The PDK used here is IHP SG13G2 with a modified .lib file: the timing, capacitance and power values were changed, while the .lef, .gds and wire RC files are unchanged. All results below are for the modified .lib, and differ from what the original PDK gives.

## src/rtl/ramb_pkg.sv

```systemverilog
// ramb_pkg: shared widths and FSM state encoding for the SB_RAM40_4K stream reader.
package ramb_pkg;
   localparam int AW = 8;
   localparam int DW = 16;
   localparam int RAM_ADDR_W = 11;
   typedef logic [1:0] state_t;
   localparam state_t IDLE  = 2'd0;
   localparam state_t RUN   = 2'd1;
   localparam state_t DRAIN = 2'd2;
endpackage

```

## src/rtl/ramb_skid2.sv

```systemverilog
// ramb_skid2: 2-entry in-order valid/ready buffer; head register drives the stream outputs.
module ramb_skid2 #(
   parameter int DW = 16
) (
   input  logic          clk,
   input  logic          rst,
   input  logic          i_push,
   input  logic [DW-1:0] i_din,
   input  logic          i_pop,
   output logic [DW-1:0] o_dout,
   output logic          o_valid,
   output logic [1:0]    o_occ
);
   logic [DW-1:0] r_head;
   logic [DW-1:0] r_tail;
   logic [1:0]    r_occ;
   always_ff @(posedge clk or posedge rst) begin
      if (rst) begin
         r_head <= '0;
         r_tail <= '0;
         r_occ  <= '0;
      end else begin
         r_occ <= r_occ + {1'b0, i_push} - {1'b0, i_pop};
         // push into head when it is (or is becoming) free, else park in tail
         if (i_push && (r_occ == 2'd0 || (r_occ == 2'd1 && i_pop)))
            r_head <= i_din;
         else if (i_pop && r_occ == 2'd2)
            r_head <= r_tail;
         if (i_push && r_occ == 2'd1 && !i_pop)
            r_tail <= i_din;
      end
   end
   assign o_dout  = r_head;
   assign o_valid = r_occ != 2'd0;
   assign o_occ   = r_occ;
endmodule

```

## src/rtl/ramb_stream_reader.sv

```systemverilog
// ramb_stream_reader: streams LEN words from an SB_RAM40_4K (256x16) starting at BASE.
// Optional RAMB_READER_LOOP_EN adds a LOOP input that restarts the pass after DONE.
module ramb_stream_reader import ramb_pkg::*; #(
   parameter int AW = ramb_pkg::AW,
   parameter int DW = ramb_pkg::DW
) (
   input  logic                  CLKIN,
   input  logic                  RESET,
   input  logic                  START,
   input  logic [AW-1:0]         BASE,
   input  logic [AW:0]           LEN,
`ifdef RAMB_READER_LOOP_EN
   input  logic                  LOOP,
`endif
   output logic                  BUSY,
   output logic                  DONE,
   output logic [RAM_ADDR_W-1:0] RADDR,
   output logic                  RE,
   output logic                  RCLKE,
   input  logic [DW-1:0]         RDATA,
   output logic [DW-1:0]         DOUT,
   output logic                  DOUT_VALID,
   input  logic                  DOUT_READY
);
   state_t        r_state;
   logic [AW-1:0] r_base;
   logic [AW:0]   r_len;
   logic [AW-1:0] r_addr;
   logic [AW:0]   r_issue;
   logic [AW:0]   r_xfer;
   logic          r_inflight;
   logic          r_zdone;
   logic          w_pop;
   logic          w_last;
   logic          w_loop;
   logic [1:0]    w_occ;
`ifdef RAMB_READER_LOOP_EN
   assign w_loop = LOOP;
`else
   assign w_loop = 1'b0;
`endif
   assign w_pop  = DOUT_VALID & DOUT_READY;
   assign w_last = w_pop && r_xfer == {{AW{1'b0}}, 1'b1};
   // the read in flight counts as an occupied slot so the buffer can never overflow
   assign RE     = r_state == RUN && r_issue != '0 &&
                   ({1'b0, w_occ} + {2'b0, r_inflight} - {2'b0, w_pop}) < 3'd2;
   assign RADDR  = {{(RAM_ADDR_W-AW){1'b0}}, r_addr};
   assign RCLKE  = 1'b1;
   assign BUSY   = r_state != IDLE;
   assign DONE   = w_last | r_zdone;
   always_ff @(posedge CLKIN or posedge RESET) begin
      if (RESET) begin
         r_state    <= IDLE;
         r_base     <= '0;
         r_len      <= '0;
         r_addr     <= '0;
         r_issue    <= '0;
         r_xfer     <= '0;
         r_inflight <= 1'b0;
         r_zdone    <= 1'b0;
      end else begin
         r_inflight <= RE;
         r_zdone    <= 1'b0;
         if (RE) begin
            r_addr  <= r_addr + 1'b1;
            r_issue <= r_issue - 1'b1;
         end
         if (w_pop)
            r_xfer <= r_xfer - 1'b1;
         if (r_state == IDLE && START) begin
            r_base  <= BASE;
            r_len   <= LEN;
            r_zdone <= LEN == '0;
            if (LEN != '0) begin
               r_state <= RUN;
               r_addr  <= BASE;
               r_issue <= LEN;
               r_xfer  <= LEN;
            end
         end else if (r_state == RUN && RE && r_issue == {{AW{1'b0}}, 1'b1}) begin
            r_state <= DRAIN;
         end else if (w_last) begin
            r_state <= w_loop ? RUN : IDLE;
            if (w_loop) begin
               r_addr  <= r_base;
               r_issue <= r_len;
               r_xfer  <= r_len;
            end
         end
      end
   end
   ramb_skid2 #(.DW(DW)) u_buf (
      .clk     (CLKIN),
      .rst     (RESET),
      .i_push  (r_inflight),
      .i_din   (RDATA),
      .i_pop   (w_pop),
      .o_dout  (DOUT),
      .o_valid (DOUT_VALID),
      .o_occ   (w_occ)
   );
endmodule

```

## config.mk

```make
export PLATFORM = ihp-sg13g2
export DESIGN_NAME = ramb_stream_reader
export DESIGN_NICKNAME = d
export VERILOG_FILES = /design/src/rtl/ramb_pkg.sv /design/src/rtl/ramb_skid2.sv /design/src/rtl/ramb_stream_reader.sv
export SDC_FILE = /design/constraint.sdc
export NUM_CORES = 1
export LEC_CHECK = 0
export BUFFER_PORTS_ARGS = -buffer_cell sg13g2_buf_4
export CELL_PAD_IN_SITES_DETAIL_PLACEMENT = 0
export CELL_PAD_IN_SITES_GLOBAL_PLACEMENT = 1
export CORE_MARGIN = 20
export CORE_UTILIZATION = 40
export DETAILED_ROUTE_END_ITERATION = 7
export HOLD_SLACK_MARGIN = 0.08
export LIB_FILES = /design/modified/sg13g2_stdcell_typ_1p20V_25C.lib
export PLACE_DENSITY_LB_ADDON = 0.15
export SLEW_MARGIN = 20
export SYNTH_ARGS = -nofsm -noshare
export SYNTH_HDL_FRONTEND = slang
export SYNTH_SLANG_ARGS = --single-unit
export TNS_END_PERCENT = 1
```

## constraint.sdc

```tcl
create_clock -name CLKIN -period 1.3 [get_ports CLKIN]
set_clock_uncertainty 0.2 [all_clocks]
set_input_delay 0 -clock CLKIN [delete_from_list [all_inputs] [get_ports CLKIN]]
set_output_delay 0 -clock CLKIN [all_outputs]
set_load 0.005 [all_outputs]
```

## ihp-sg13g2_excerpts/config.mk

```make
# Excerpt of ihp-sg13g2/config.mk
# A value set with ?= is a default, which the design's own settings replace.
export DONT_USE_CELLS += \
sg13g2_lgcp_1 \
sg13g2_sighold \
sg13g2_slgcp_1 \
sg13g2_dfrbp_2
export MIN_ROUTING_LAYER    ?= Metal2
export MAX_ROUTING_LAYER    ?= Metal5
```

## ihp-sg13g2_excerpts/tech.lef

```lef
# Excerpt of ihp-sg13g2/lef/sg13g2_tech.lef
LAYER Metal1
  TYPE ROUTING ;
  DIRECTION HORIZONTAL ;
  PITCH 0.42 ;
  WIDTH 0.16 ;
END Metal1
LAYER Metal2
  TYPE ROUTING ;
  DIRECTION VERTICAL ;
  PITCH 0.48 ;
  WIDTH 0.20 ;
END Metal2
LAYER Metal3
  TYPE ROUTING ;
  DIRECTION HORIZONTAL ;
  PITCH 0.42 ;
  WIDTH 0.20 ;
END Metal3
LAYER Metal4
  TYPE ROUTING ;
  DIRECTION VERTICAL ;
  PITCH 0.48 ;
  WIDTH 0.20 ;
END Metal4
LAYER Metal5
  TYPE ROUTING ;
  DIRECTION HORIZONTAL ;
  PITCH 0.42 ;
  WIDTH 0.20 ;
END Metal5
# Excerpt of ihp-sg13g2/lef/sg13g2_stdcell.lef
SITE CoreSite
  CLASS CORE ;
  SIZE 0.48 BY 3.78 ;
END CoreSite
```

## ihp-sg13g2_excerpts/setRC.tcl

```tcl
# Excerpt of ihp-sg13g2/setRC.tcl
# Resistance in kohm and capacitance in pF, per um of wire. Final timing uses extracted values instead.
set_layer_rc -layer Metal2 -resistance 2.53519E-03 -capacitance 1.69121E-04
set_layer_rc -layer Metal3 -resistance 1.54329E-03 -capacitance 1.82832E-04
set_layer_rc -layer Metal4 -resistance 6.31424E-04 -capacitance 1.66454E-04
set_layer_rc -layer Metal5 -resistance 6.84051E-04 -capacitance 8.57431E-05
set_wire_rc -signal -resistance 2.07259E-03 -capacitance 1.73072E-04
set_wire_rc -clock -resistance 2.48603E-03 -capacitance 1.44812E-04
```

## ihp-sg13g2_excerpts/modified/cells.lib

```liberty
/* Modified .lib (not the original IHP SG13G2 values) */
/* An excerpt, not the whole library; the values are the modified ones that the flow read. It holds,
   for a selection of cell families, the type with the most total area after synthesis. It also
   covers part of the worst setup path after layout. Delay tables are given for some arcs of that
   path, cut to the rows and columns near its slews and loads. Where several tables fit an arc's
   edges, the slowest sets its delay; tables that set no delay on this path are left out. The other
   tables are samples, cut to their first index points. Other cells, attributes and tables are
   omitted. */
/* /design/modified/sg13g2_stdcell_typ_1p20V_25C.lib (modified) */
library (sg13g2_stdcell_typ_1p20V_25C) {
  delay_model : table_lookup;
  capacitive_load_unit (1,pf);
  leakage_power_unit : "1pW";
  time_unit : "1ns";
  voltage_unit : "1V";
  input_threshold_pct_fall : 50;
  input_threshold_pct_rise : 50;
  nom_voltage : 1.2;
  output_threshold_pct_fall : 50;
  output_threshold_pct_rise : 50;
  slew_lower_threshold_pct_fall : 20;
  slew_lower_threshold_pct_rise : 20;
  slew_upper_threshold_pct_fall : 80;
  slew_upper_threshold_pct_rise : 80;
  power_lut_template (POWER_7x7ds1) {
    variable_1 : input_transition_time;
    variable_2 : total_output_net_capacitance;
  }
  lu_table_template (TIMING_DELAY_7x7ds1) {
    variable_1 : input_net_transition;
    variable_2 : total_output_net_capacitance;
  }
  power_lut_template (passive_POWER_7x1ds1) {
    variable_1 : input_transition_time;
  }
  cell (sg13g2_a21o_2) {
    area : 14.5152;
    pin (X) {
      direction : "output";
      function : "((A1*A2)+B1)";
      timing () {
        related_pin : "A1";
        timing_sense : positive_unate;
        timing_type : combinational;
        when : "!B1";
        cell_fall (TIMING_DELAY_7x7ds1) {
          index_1 ("0.0186, 0.0966");
          index_2 ("0.001, 0.0468, 0.078");
          values ( \
            "0.0650541, 0.107748, 0.128513", \
            "0.0822506, 0.125171, 0.146111" \
          );
        }
      }
    }
    pin (A1) {
      direction : "input";
      capacitance : 0.0031886;
    }
    pin (A2) {
      direction : "input";
      capacitance : 0.00318162;
    }
    pin (B1) {
      direction : "input";
      capacitance : 0.00302338;
    }
  }
  cell (sg13g2_a21oi_1) {
    area : 9.072;
    cell_leakage_power : 241.546;
    pin (Y) {
      direction : "output";
      function : "!((A1*A2)+B1)";
      internal_power () {
        related_pin : "B1";
        rise_power (POWER_7x7ds1) {
          index_1 ("0.0186, 0.0966");
          index_2 ("0.001, 0.0234, 0.039");
          values ( \
            "0.0020284, 0.00243311, 0.00239577", \
            "0.00197463, 0.00220801, 0.00225145" \
          );
        }
      }
    }
    pin (A1) {
      direction : "input";
      capacitance : 0.00331531;
    }
    pin (A2) {
      direction : "input";
      capacitance : 0.00335444;
    }
    pin (B1) {
      direction : "input";
      capacitance : 0.00316612;
    }
  }
  cell (sg13g2_and2_1) {
    area : 9.072;
    cell_leakage_power : 206.415;
    pin (X) {
      direction : "output";
      function : "(A*B)";
      timing () {
        related_pin : "A";
        timing_sense : positive_unate;
        timing_type : combinational;
        cell_rise (TIMING_DELAY_7x7ds1) {
          index_1 ("0.0186, 0.0966, 0.174");
          index_2 ("0.001, 0.0234, 0.039");
          values ( \
            "0.0470712, 0.0959082, 0.126937", \
            "0.0699259, 0.119454, 0.150429", \
            "0.0849238, 0.135038, 0.166174" \
          );
        }
      }
    }
    pin (A) {
      direction : "input";
      capacitance : 0.00289852;
    }
    pin (B) {
      direction : "input";
      capacitance : 0.00289118;
    }
  }
  cell (sg13g2_buf_2) {
    area : 9.072;
    cell_leakage_power : 216.039;
    pin (X) {
      direction : "output";
      function : "A";
    }
    pin (A) {
      direction : "input";
      capacitance : 0.00301215;
    }
  }
  cell (sg13g2_buf_4) {
    area : 14.5152;
    pin (X) {
      direction : "output";
      function : "A";
      timing () {
        related_pin : "A";
        timing_sense : positive_unate;
        timing_type : combinational;
        cell_rise (TIMING_DELAY_7x7ds1) {
          index_1 ("0.0966, 0.174, 0.3294");
          index_2 ("0.001, 0.0936");
          values ( \
            "0.117064, 0.196928", \
            "0.147752, 0.230187", \
            "0.193457, 0.281473" \
          );
        }
      }
    }
    pin (A) {
      direction : "input";
      capacitance : 0.00425747;
    }
  }
  cell (sg13g2_dfrbpq_1) {
    area : 48.9888;
    cell_leakage_power : 832.141;
    pin (Q) {
      direction : "output";
      function : "IQ";
    }
    pin (CLK) {
      direction : "input";
      capacitance : 0.0026312;
      internal_power () {
        rise_power (passive_POWER_7x1ds1) {
          index_1 ("0.0186, 0.0966");
          values ( \
            "0.0114887, 0.0110869" \
          );
        }
      }
    }
    pin (D) {
      direction : "input";
      capacitance : 0.00134864;
    }
    pin (RESET_B) {
      direction : "input";
      capacitance : 0.00483233;
    }
    ff (IQ,IQN) {
      clear : "RESET_B'";
      clocked_on : "CLK";
      next_state : "D";
    }
  }
  cell (sg13g2_dfrbpq_2) {
    area : 50.8032;
    pin (Q) {
      direction : "output";
      function : "IQ";
      timing () {
        related_pin : "CLK";
        timing_sense : non_unate;
        timing_type : rising_edge;
        cell_fall (TIMING_DELAY_7x7ds1) {
          index_1 ("0.0186, 0.0966");
          index_2 ("0.001, 0.0468");
          values ( \
            "0.158456, 0.217711", \
            "0.194154, 0.25334" \
          );
        }
      }
    }
    pin (CLK) {
      direction : "input";
      capacitance : 0.00264011;
    }
    pin (D) {
      direction : "input";
      capacitance : 0.00135212;
    }
    pin (RESET_B) {
      direction : "input";
      capacitance : 0.00487418;
    }
    ff (IQ,IQN) {
      clear : "RESET_B'";
      clocked_on : "CLK";
      next_state : "D";
    }
  }
  cell (sg13g2_inv_1) {
    area : 5.4432;
    cell_leakage_power : 129.787;
    pin (Y) {
      direction : "output";
      function : "!(A)";
      timing () {
        related_pin : "A";
        timing_sense : negative_unate;
        timing_type : combinational;
        cell_rise (TIMING_DELAY_7x7ds1) {
          index_1 ("0.0186, 0.0966");
          index_2 ("0.001, 0.0234, 0.039");
          values ( \
            "0.0170687, 0.0704644, 0.106354", \
            "0.0330617, 0.105725, 0.143044" \
          );
        }
      }
    }
    pin (A) {
      direction : "input";
      capacitance : 0.00321154;
    }
  }
  cell (sg13g2_mux2_1) {
    area : 18.144;
    cell_leakage_power : 317.777;
    pin (X) {
      direction : "output";
      function : "(!S*A0)+(S*A1)";
      timing () {
        related_pin : "A0";
        timing_sense : positive_unate;
        timing_type : combinational;
        cell_rise (TIMING_DELAY_7x7ds1) {
          index_1 ("0.0186, 0.0966");
          index_2 ("0.001, 0.0234");
          values ( \
            "0.0653205, 0.123709", \
            "0.0946831, 0.153347" \
          );
        }
      }
      internal_power () {
        related_pin : "S";
        rise_power (POWER_7x7ds1) {
          index_1 ("0.0186, 0.0966");
          index_2 ("0.001, 0.0234, 0.039");
          values ( \
            "0.00798756, 0.00832249, 0.00834669", \
            "0.00790718, 0.00822512, 0.00827651" \
          );
        }
      }
    }
    pin (A0) {
      direction : "input";
      capacitance : 0.00272494;
    }
    pin (A1) {
      direction : "input";
      capacitance : 0.00282692;
    }
    pin (S) {
      direction : "input";
      capacitance : 0.0049493;
    }
  }
  cell (sg13g2_nand2_1) {
    area : 7.2576;
    cell_leakage_power : 79.6207;
    pin (Y) {
      direction : "output";
      function : "!(A*B)";
    }
    pin (A) {
      direction : "input";
      capacitance : 0.00253962;
    }
    pin (B) {
      direction : "input";
      capacitance : 0.00262075;
    }
  }
  cell (sg13g2_nand2b_1) {
    area : 9.072;
    pin (Y) {
      direction : "output";
      function : "!(!A_N*B)";
      timing () {
        related_pin : "A_N";
        timing_sense : positive_unate;
        timing_type : combinational;
        cell_fall (TIMING_DELAY_7x7ds1) {
          index_1 ("0.0186, 0.0966");
          index_2 ("0.001, 0.0234");
          values ( \
            "0.0369637, 0.0936247", \
            "0.0559663, 0.112977" \
          );
        }
      }
    }
    pin (A_N) {
      direction : "input";
      capacitance : 0.00197312;
    }
    pin (B) {
      direction : "input";
      capacitance : 0.00266233;
    }
  }
  cell (sg13g2_nor2b_1) {
    area : 9.072;
    cell_leakage_power : 231.859;
    pin (Y) {
      direction : "output";
      function : "!(A+!B_N)";
      timing () {
        related_pin : "A";
        timing_sense : negative_unate;
        timing_type : combinational;
        cell_rise (TIMING_DELAY_7x7ds1) {
          index_1 ("0.0186, 0.0966");
          index_2 ("0.001, 0.0234, 0.039");
          values ( \
            "0.0247254, 0.117662, 0.180779", \
            "0.0407779, 0.142352, 0.20555" \
          );
        }
      }
    }
    pin (A) {
      direction : "input";
      capacitance : 0.00277731;
    }
    pin (B_N) {
      direction : "input";
      capacitance : 0.00215263;
    }
  }
  cell (sg13g2_o21ai_1) {
    area : 9.072;
    cell_leakage_power : 243.149;
    pin (Y) {
      direction : "output";
      function : "!((A1+A2)*B1)";
      timing () {
        related_pin : "A1";
        timing_sense : negative_unate;
        timing_type : combinational;
        cell_rise (TIMING_DELAY_7x7ds1) {
          index_1 ("0.0186, 0.0966, 0.174");
          index_2 ("0.001, 0.0234, 0.039");
          values ( \
            "0.0441154, 0.147594, 0.218449", \
            "0.0629299, 0.168981, 0.240024", \
            "0.0751634, 0.187285, 0.258587" \
          );
        }
      }
    }
    pin (A1) {
      direction : "input";
      capacitance : 0.00300068;
    }
    pin (A2) {
      direction : "input";
      capacitance : 0.00297313;
    }
    pin (B1) {
      direction : "input";
      capacitance : 0.00285657;
    }
  }
  cell (sg13g2_or2_1) {
    area : 9.072;
    cell_leakage_power : 136.725;
    pin (X) {
      direction : "output";
      function : "(A+B)";
      timing () {
        related_pin : "A";
        timing_sense : positive_unate;
        timing_type : combinational;
        cell_rise (TIMING_DELAY_7x7ds1) {
          index_1 ("0.0186, 0.0966");
          index_2 ("0.001, 0.0234");
          values ( \
            "0.0326927, 0.0709578", \
            "0.0542476, 0.0928162" \
          );
        }
      }
    }
    pin (A) {
      direction : "input";
      capacitance : 0.00219719;
    }
    pin (B) {
      direction : "input";
      capacitance : 0.00204444;
    }
  }
  cell (sg13g2_tiehi) {
    area : 7.2576;
    cell_leakage_power : 98.7124;
    pin (L_HI) {
      direction : "output";
      function : "1";
    }
  }
  cell (sg13g2_xnor2_1) {
    area : 14.5152;
    cell_leakage_power : 284.36;
    pin (Y) {
      direction : "output";
      function : "!(A^B)";
      timing () {
        related_pin : "A";
        timing_sense : non_unate;
        timing_type : combinational;
        cell_rise (TIMING_DELAY_7x7ds1) {
          index_1 ("0.0186, 0.0966, 0.174");
          index_2 ("0.001, 0.0234, 0.039");
          values ( \
            "0.0342695, 0.117441, 0.174099", \
            "0.0516208, 0.137707, 0.194594", \
            "0.0623997, 0.155211, 0.212589" \
          );
        }
      }
    }
    pin (A) {
      direction : "input";
      capacitance : 0.00539692;
    }
    pin (B) {
      direction : "input";
      capacitance : 0.00488478;
    }
  }
}
```

Results with the modified .lib:
# == Word-level counts from Yosys, hierarchy flattened ==
# Index checks and enable logic that the tools add are counted.
# totals
register_bits,64
inputBits,37
# classes
n_addsub,7
magnitude_cmp,1
n_eq_ne,6
mux,16
bitwise_logic,2
reduce_logical,23
# op_table
cell,count
9-bit 2-to-1 mux,6
16-bit 2-to-1 mux,2
8-bit 2-to-1 mux,3
"9-bit by 1-bit == test with 1-bit output, second input constant",2
9-bit nonzero test,2
"9-bit by 1-bit subtractor with 9-bit output, second input constant",2
1-bit logical AND,11
9-bit zero test,1
"8-bit by 1-bit adder with 8-bit output, second input constant",1
2-bit 2-to-1 mux,4
2-bit nonzero test,3
"2-bit by 1-bit == test with 1-bit output, second input constant",2
2-bit zero test,2
2-bit by 1-bit adder with 3-bit output,1
"3-bit by 2-bit less-than comparator with 1-bit output, second input constant",1
3-bit nonzero test,1
3-bit by 1-bit subtractor with 3-bit output,1
2-bit by 1-bit adder with 2-bit output,1
"2-bit == test, second input constant",1
"2-bit by 1-bit != test with 1-bit output, second input constant",1
2-bit AND reduction,1
2-bit by 1-bit subtractor with 2-bit output,1
1-bit bitwise AND,1
1-bit zero test,1
other kinds (3),3

# == Depth between registers and ports, before layout ==
# depth
ltp_word,9
depth_mapped,8
mapped_depth_nobuf,5

# == Hierarchy ==
# Synthesis repeated with hierarchy kept, for this count alone.
# hier_totals
cells_unflattened,332
hier_area_um2,5922.0
# modules_own_cells
module,n_inst,cells_per_inst,area_each_um2,seq_area_each_um2
ramb_stream_reader,1,193,3093.4,1469.7
ramb_skid2,1,139,2828.6,1665.6

# == Worst setup path after synthesis ==
# OpenSTA, ideal clock, no wires.
# synth_timing
path_type,reg-to-reg
from,register r_inflight
to,register r_addr[5]
setup_ps,113
t_arrival_ps,748
path_slack_ps,240
path_stages_with_launch,9
path_buffers,3
period_less_slack_ps,1060
cell_sequence,dfrbpq_1 > nor2b_2 > or2_1 > buf_4 > a221oi_1 > buf_4 > buf_8 > a21o_1 > nand3_1
# synth_via
elab_chain_len,7
# synth_rtl
item,line,source
from (decl),ramb_stream_reader.sv:31,logic r_inflight;
from (signal assigned),ramb_stream_reader.sv:59,r_inflight <= 1'b0;
from (signal assigned),ramb_stream_reader.sv:62,r_inflight <= RE;
2-bit by 1-bit adder with 3-bit output *,ramb_stream_reader.sv:46,"({1'b0, w_occ} + {2'b0, r_inflight} - {2'b0, w_pop}) < 3'd2;"
3-bit by 1-bit subtractor with 3-bit output *,ramb_stream_reader.sv:46,
3-bit by 2-bit less-than comparator with 1-bit output *,ramb_stream_reader.sv:46,
1-bit logical AND *,ramb_stream_reader.sv:45,assign RE = r_state == RUN && r_issue != '0 &&
via RE,ramb_stream_reader.sv:18,"output logic RE,"
8-bit 2-to-1 mux *,ramb_stream_reader.sv:64,if (RE) begin
8-bit 2-to-1 mux,ramb_stream_reader.sv:74,if (LEN != '0) begin
8-bit 2-to-1 mux *,ramb_stream_reader.sv:70,if (r_state == IDLE && START) begin
to (signal assigned),ramb_stream_reader.sv:65,r_addr <= r_addr + 1'b1;
to (signal assigned),ramb_stream_reader.sv:85,r_addr <= r_base;
to (decl),ramb_stream_reader.sv:28,logic [AW-1:0] r_addr;
# The timed path passes the listed nets; every way through them passes the cells marked *.
# A chain may end at the register's enable or synchronous reset.

# == Worst setup path after layout ==
# layout_timing
from,register r_inflight
to,output port RE
# layout_via
elab_chain_len,4
# layout_rtl
item,line
2-bit by 1-bit adder with 3-bit output,ramb_stream_reader.sv:46
3-bit by 1-bit subtractor with 3-bit output,ramb_stream_reader.sv:46
3-bit by 2-bit less-than comparator with 1-bit output,ramb_stream_reader.sv:46
1-bit logical AND,ramb_stream_reader.sv:45
to (decl),ramb_stream_reader.sv:18
# Every way passes these cells.

# == The excerpt's cells in the synthesized netlist ==
# synth_cells_by_type
lib_cell,count,total_area_um2
dfrbpq_1,64,3135.3
a21oi_1,39,353.8
mux2_1,19,344.7
o21ai_1,36,326.6
nor2b_1,21,190.5
nand2_1,24,174.2
buf_2,10,90.7
xnor2_1,6,87.1
and2_1,9,81.6
inv_1,14,76.2
nand2b_1,6,54.4
or2_1,5,45.4
buf_4,3,43.5
tiehi,1,7.3
other types (21),95,986.9
total,352,5998.3

# == Worst setup path after layout, arc by arc ==
# Loads are pin plus wire capacitance. Wire resistance can move a delay away from a plain table lookup.
# layout_launch
path_type,reg-to-output
launch_clock_arrival_ns,0.3632
# layout_path_arcs
lib_cell,pins,edge_in_out,input_wire_delay_ns,in_slew_ns,load_cap_pF,arc_delay_ns
dfrbpq_2,CLK to Q,rise to fall,0.0000,0.0340,0.0117,0.1793
nand2b_1,A_N to Y,fall to fall,0.0001,0.0298,0.0118,0.0670
a21o_2,A1 to X,fall to fall,0.0001,0.0474,0.0283,0.0965
a221oi_1,A2 to Y,fall to rise,0.0006,0.0383,0.0222,0.1763
buf_4,A to X,rise to rise,0.0004,0.1853,0.0085,0.1577
# layout_capture
t_arrival_ns,1.0414
t_required_ns,1.1000
path_slack_ns,0.0586

Results with the modified .lib:
==> Flow_metrics.wiki <==
{| class="wikitable"
! Metric !! Value
|-
| Number of unique standard cell types used by synthesis || 35
|-
| Shortest clock period the worst path allows after layout || 1241 ps
|-
| Global-route wire length before repair || 20840 um
|-
| Tap Cells || 0
|-
| Clk Latency, worst-skew pair || 370 ps
|-
| Mean routed wirelength per cell || 23.82 um
|-
| Leading post-synthesis cells by instance count || sg13g2_dfrbpq_1, sg13g2_a21oi_1, sg13g2_o21ai_1, sg13g2_nand2_1, sg13g2_nor2_1
|-
| Cell at the root of the clock tree || sg13g2_buf_4
|-
| Most common flop cell mapped by yosys || sg13g2_dfrbpq_1
|-
| Nets@finish || 585
|-
| Top cells by area, synth || sg13g2_dfrbpq_1, sg13g2_a21oi_1, sg13g2_mux2_1
|-
| Critical Path Slowest Stage Cell || sg13g2_dfrbpq_2
|-
| CTS sink count || 64
|-
| Die outline area || 26390 sq um
|-
| Length of the first detailed-routing pass in iterations || 4
|-
| Signal arrival time at the worst endpoint || 1040 ps
|-
| Detail-routed via count per cell || 5.637
|-
| WP buf/inv || 1
|-
| Deepest level of the CTS H-tree || 4
|-
| Filler cells || 717
|-
| Remaining design rule violation count || 0
|-
| #FFs+latches synth || 64
|-
| Remaining number of nets flagged by the antenna check after routing || 0
|-
| Number of top-level pins || 69
|-
| Buffer levels on the longest clock path || 2
|-
| Clock tree from TritonCTS || done
|-
| ANT cells || 0
|-
| Worst hold slack || 84.35 ps
|-
| Cell area after placement || 7034 sq um
|-
| Worst Path Max Fanout || 6
|-
| Cell accounting for the most synthesized area || sg13g2_dfrbpq_1
|-
| Antenna violations before repair || 0
|-
| Number of buffers created by CTS || 17
|-
| Critical path start-end classification || reg -> out
|-
| Worst slack at placement || 181.4 ps
|-
| Sum of internal, switching and leakage power || 0.009391 W
|-
| Count of maximum capacitance violations || 0
|-
| Clock transition at the registers of the reported paths || 30 ps
|-
| Violations in the final reports || fanout limit
|-
| Unrepaired setup endpoints after global routing || true
|-
| Setup violators final || 0
|-
| Starting density of the core || 0.4199
|-
| Count of standard-cell rows || 31
|-
| Post-route fraction of the period consumed by the critical path || 0.9550
|-
| Simple-gate portion of the synthesized area || 0.2024
|-
| Power per cell area || 1048 nW/um^2
|-
| Buffers on Ports || 64
|-
| Final core utilization || 0.6273
|-
| Worst slew margin relative to its limit || 0.9067
|-
| Final HPWL DP || 9304 um
|-
| Total vias in the final route || 3078
|-
| Post-route cell area || 8961 sq um
|-
| Crit-path cells || nand2b_1 > a21o_2 > a221oi_1 > buf_4
|-
| Cell count after synthesis || 352
|-
| Maximum achievable frequency || 805.5 MHz
|-
| Largest delay contributor family on the critical path || compound AO/OA/AOI/OAI gates
|-
| Dominant cell by count in the synthesized netlist || sg13g2_dfrbpq_1
|-
| Critical Path End Type || output pin
|-
| Required arrival time at the worst endpoint || 1100 ps
|-
| Fraction of synthesized cell area taken by the top area cell type || 0.5227
|-
| Largest family of logic cells by synthesized area || simple AND/OR/NAND/NOR gates
|-
| Total routing resource utilization after global routing || 0.06996
|-
| Growth of design area from synthesis to finish || 49.40%
|-
| Die Span Y || 162.5 um
|-
| Count of pins over their slew limit || 0
|-
| Core ar. || 14290 sq um
|-
| Worst R2R Setup Slack || 80 ps
|-
| Hold violation total from the final report || 0
|-
| Portion of the post-synthesis area used by sequential elements || 0.5227
|-
| Outcome || finished, violations left
|-
| DR iter-0 viols || 96
|-
| Post-synthesis instance area || 5998 sq um
|-
| Critical path launch point type || flip-flop
|-
| Leakage || 657.8 nW
|-
| Slew of the pin with the lowest slew margin || 233.9 ps
|-
| Die width || 162.5 um
|-
| Worst Hold Class || reg -> reg
|-
| Compound-Gate Fraction of Synth Area || 0.1470
|-
| Delay of the slowest critical-path stage || 180 ps
|-
| Share of the synthesized netlist area taken by xor and xnor gates || 0.01936
|-
| Grt total ovfl || 0
|-
| Gp weighted congestion || 0.5219
|-
| Syn_area_per_cell || 17.04 sq um
|-
| Final Worst Setup Slack || 58.56 ps
|-
| Pins over their fanout limit || 1
|-
| Final Routed Wirelength || 13010 um
|-
| Maximum VDD drop || 21550 uV
|-
| Number of warning messages in the yosys log || 1
|-
| Number of global-route vias before repair || 3339
|-
| Fraction of final layout cells sized beyond drive strength 1 || 0.1795
|-
| Pin count of the biggest net entering global routing || 17
|-
| Multiplexer area fraction after synthesis || 0.05747
|}
[kinds of logic (layout without fill, tap and decap cells)]
kind of cell           after synthesis  after routing
buffers and inverters               36            228
AO/OA/AOI/OAI                       91             91
flip-flops                          64             64
XOR/XNOR                             8              8
multiplexers                        19             19
other                                2              4
AND/OR/NAND/NOR                    132            132
[tightest hold or removal path, cell delays in order (launching register included)]
cell             delay, ps
sg13g2_dfrbpq_2        190
sg13g2_a21oi_1          30
sg13g2_o21ai_1          30
[what timing repair did]
action	4_1_cts	5_1_grt
setup buffers	1	2
resized for setup	1	8
hold buffers	92	0
pin swaps	0	3
setup endpoints to repair	1	3
hold endpoints to repair	116	0
[layout make-up]
cell class	instances	area (sq um)	area share
flip-flops and latches	64	3144	0.3509
repair buffers	197	2754	0.3073
multi-input cells	250	2566	0.2863
clock buffers	17	391.9	0.04373
inverters	14	76.20	0.008504
tie cells	4	29.03	0.003240
[state kept, by name (all words and copies together) (netlist names)]
name and flops:
r_state 2, u_buf.o_occ 2, r_zdone 1, r_addr 8, r_issue 9, r_inflight 1
u_buf.o_dout 16, r_xfer 9, u_buf.r_tail 16
[cells in the final DEF, fill, tap and decap left out, types with 2 or more instances in the layout]
cell / count
sg13g2_dfrbpq_2: 5
sg13g2_xor2_1: 2
sg13g2_or2_1: 5
sg13g2_nor3_1: 6
sg13g2_a221oi_1: 2
sg13g2_and2_1: 9
sg13g2_nand3_1: 9
sg13g2_nor2b_1: 21
sg13g2_buf_4: 66
sg13g2_tielo: 3
sg13g2_buf_1: 38
sg13g2_a21oi_1: 39
sg13g2_nand4_1: 6
sg13g2_or4_1: 2
sg13g2_nand3b_1: 4
sg13g2_xnor2_1: 6
sg13g2_nor4_2: 2
sg13g2_mux2_1: 19
sg13g2_nand2_1: 23
sg13g2_nand2b_1: 6
sg13g2_a21o_1: 10
sg13g2_dlygate4sd3_1: 92
sg13g2_inv_1: 14
sg13g2_buf_8: 17
sg13g2_a22oi_1: 3
sg13g2_o21ai_1: 36
sg13g2_nor2_1: 23
sg13g2_nor2_2: 3
sg13g2_nor4_1: 5
sg13g2_dfrbpq_1: 59
sg13g2_or3_1: 3
[path summary, 6_finish.rpt]
path                            start         endpoint  depth (start not counted)
max                        r_inflight               RE                          4
min                        r_issue[4]       r_issue[4]                          2
max reg2reg                r_state[1]        r_addr[6]                          6
min reg2reg                r_issue[4]       r_issue[4]                          2
max in group asynchronous       RESET        r_xfer[6]                          5
min in group asynchronous       RESET  u_buf.o_dout[4]                          3
[through the flow]
| step | TNS, ps | std cells |
|---|---|---|
| final | 0 | 546 |
| after global placement | 0 | 435 |
| after CTS | 0 | 545 |
| after global routing | -11.54 | 546 |
| after detailed placement | 0 | 435 |
| after floorplan | 0 | 354 |
[routing by layer]
layer | part of all wire | wire length, um | track usage
Metal5 | 0 | 0 | 0
Metal4 | 0.013 | 171 | 0
Metal3 | 0.44 | 5748 | 0.1099
Metal2 | 0.54 | 7086 | 0.1781
[power by group]
part / switching, W / internal, W
clock: 0.000543 / 0.000875
sequential: 0.000437 / 0.00422
combinational: 0.00146 / 0.00186
(Power assumes the default switching activity.)
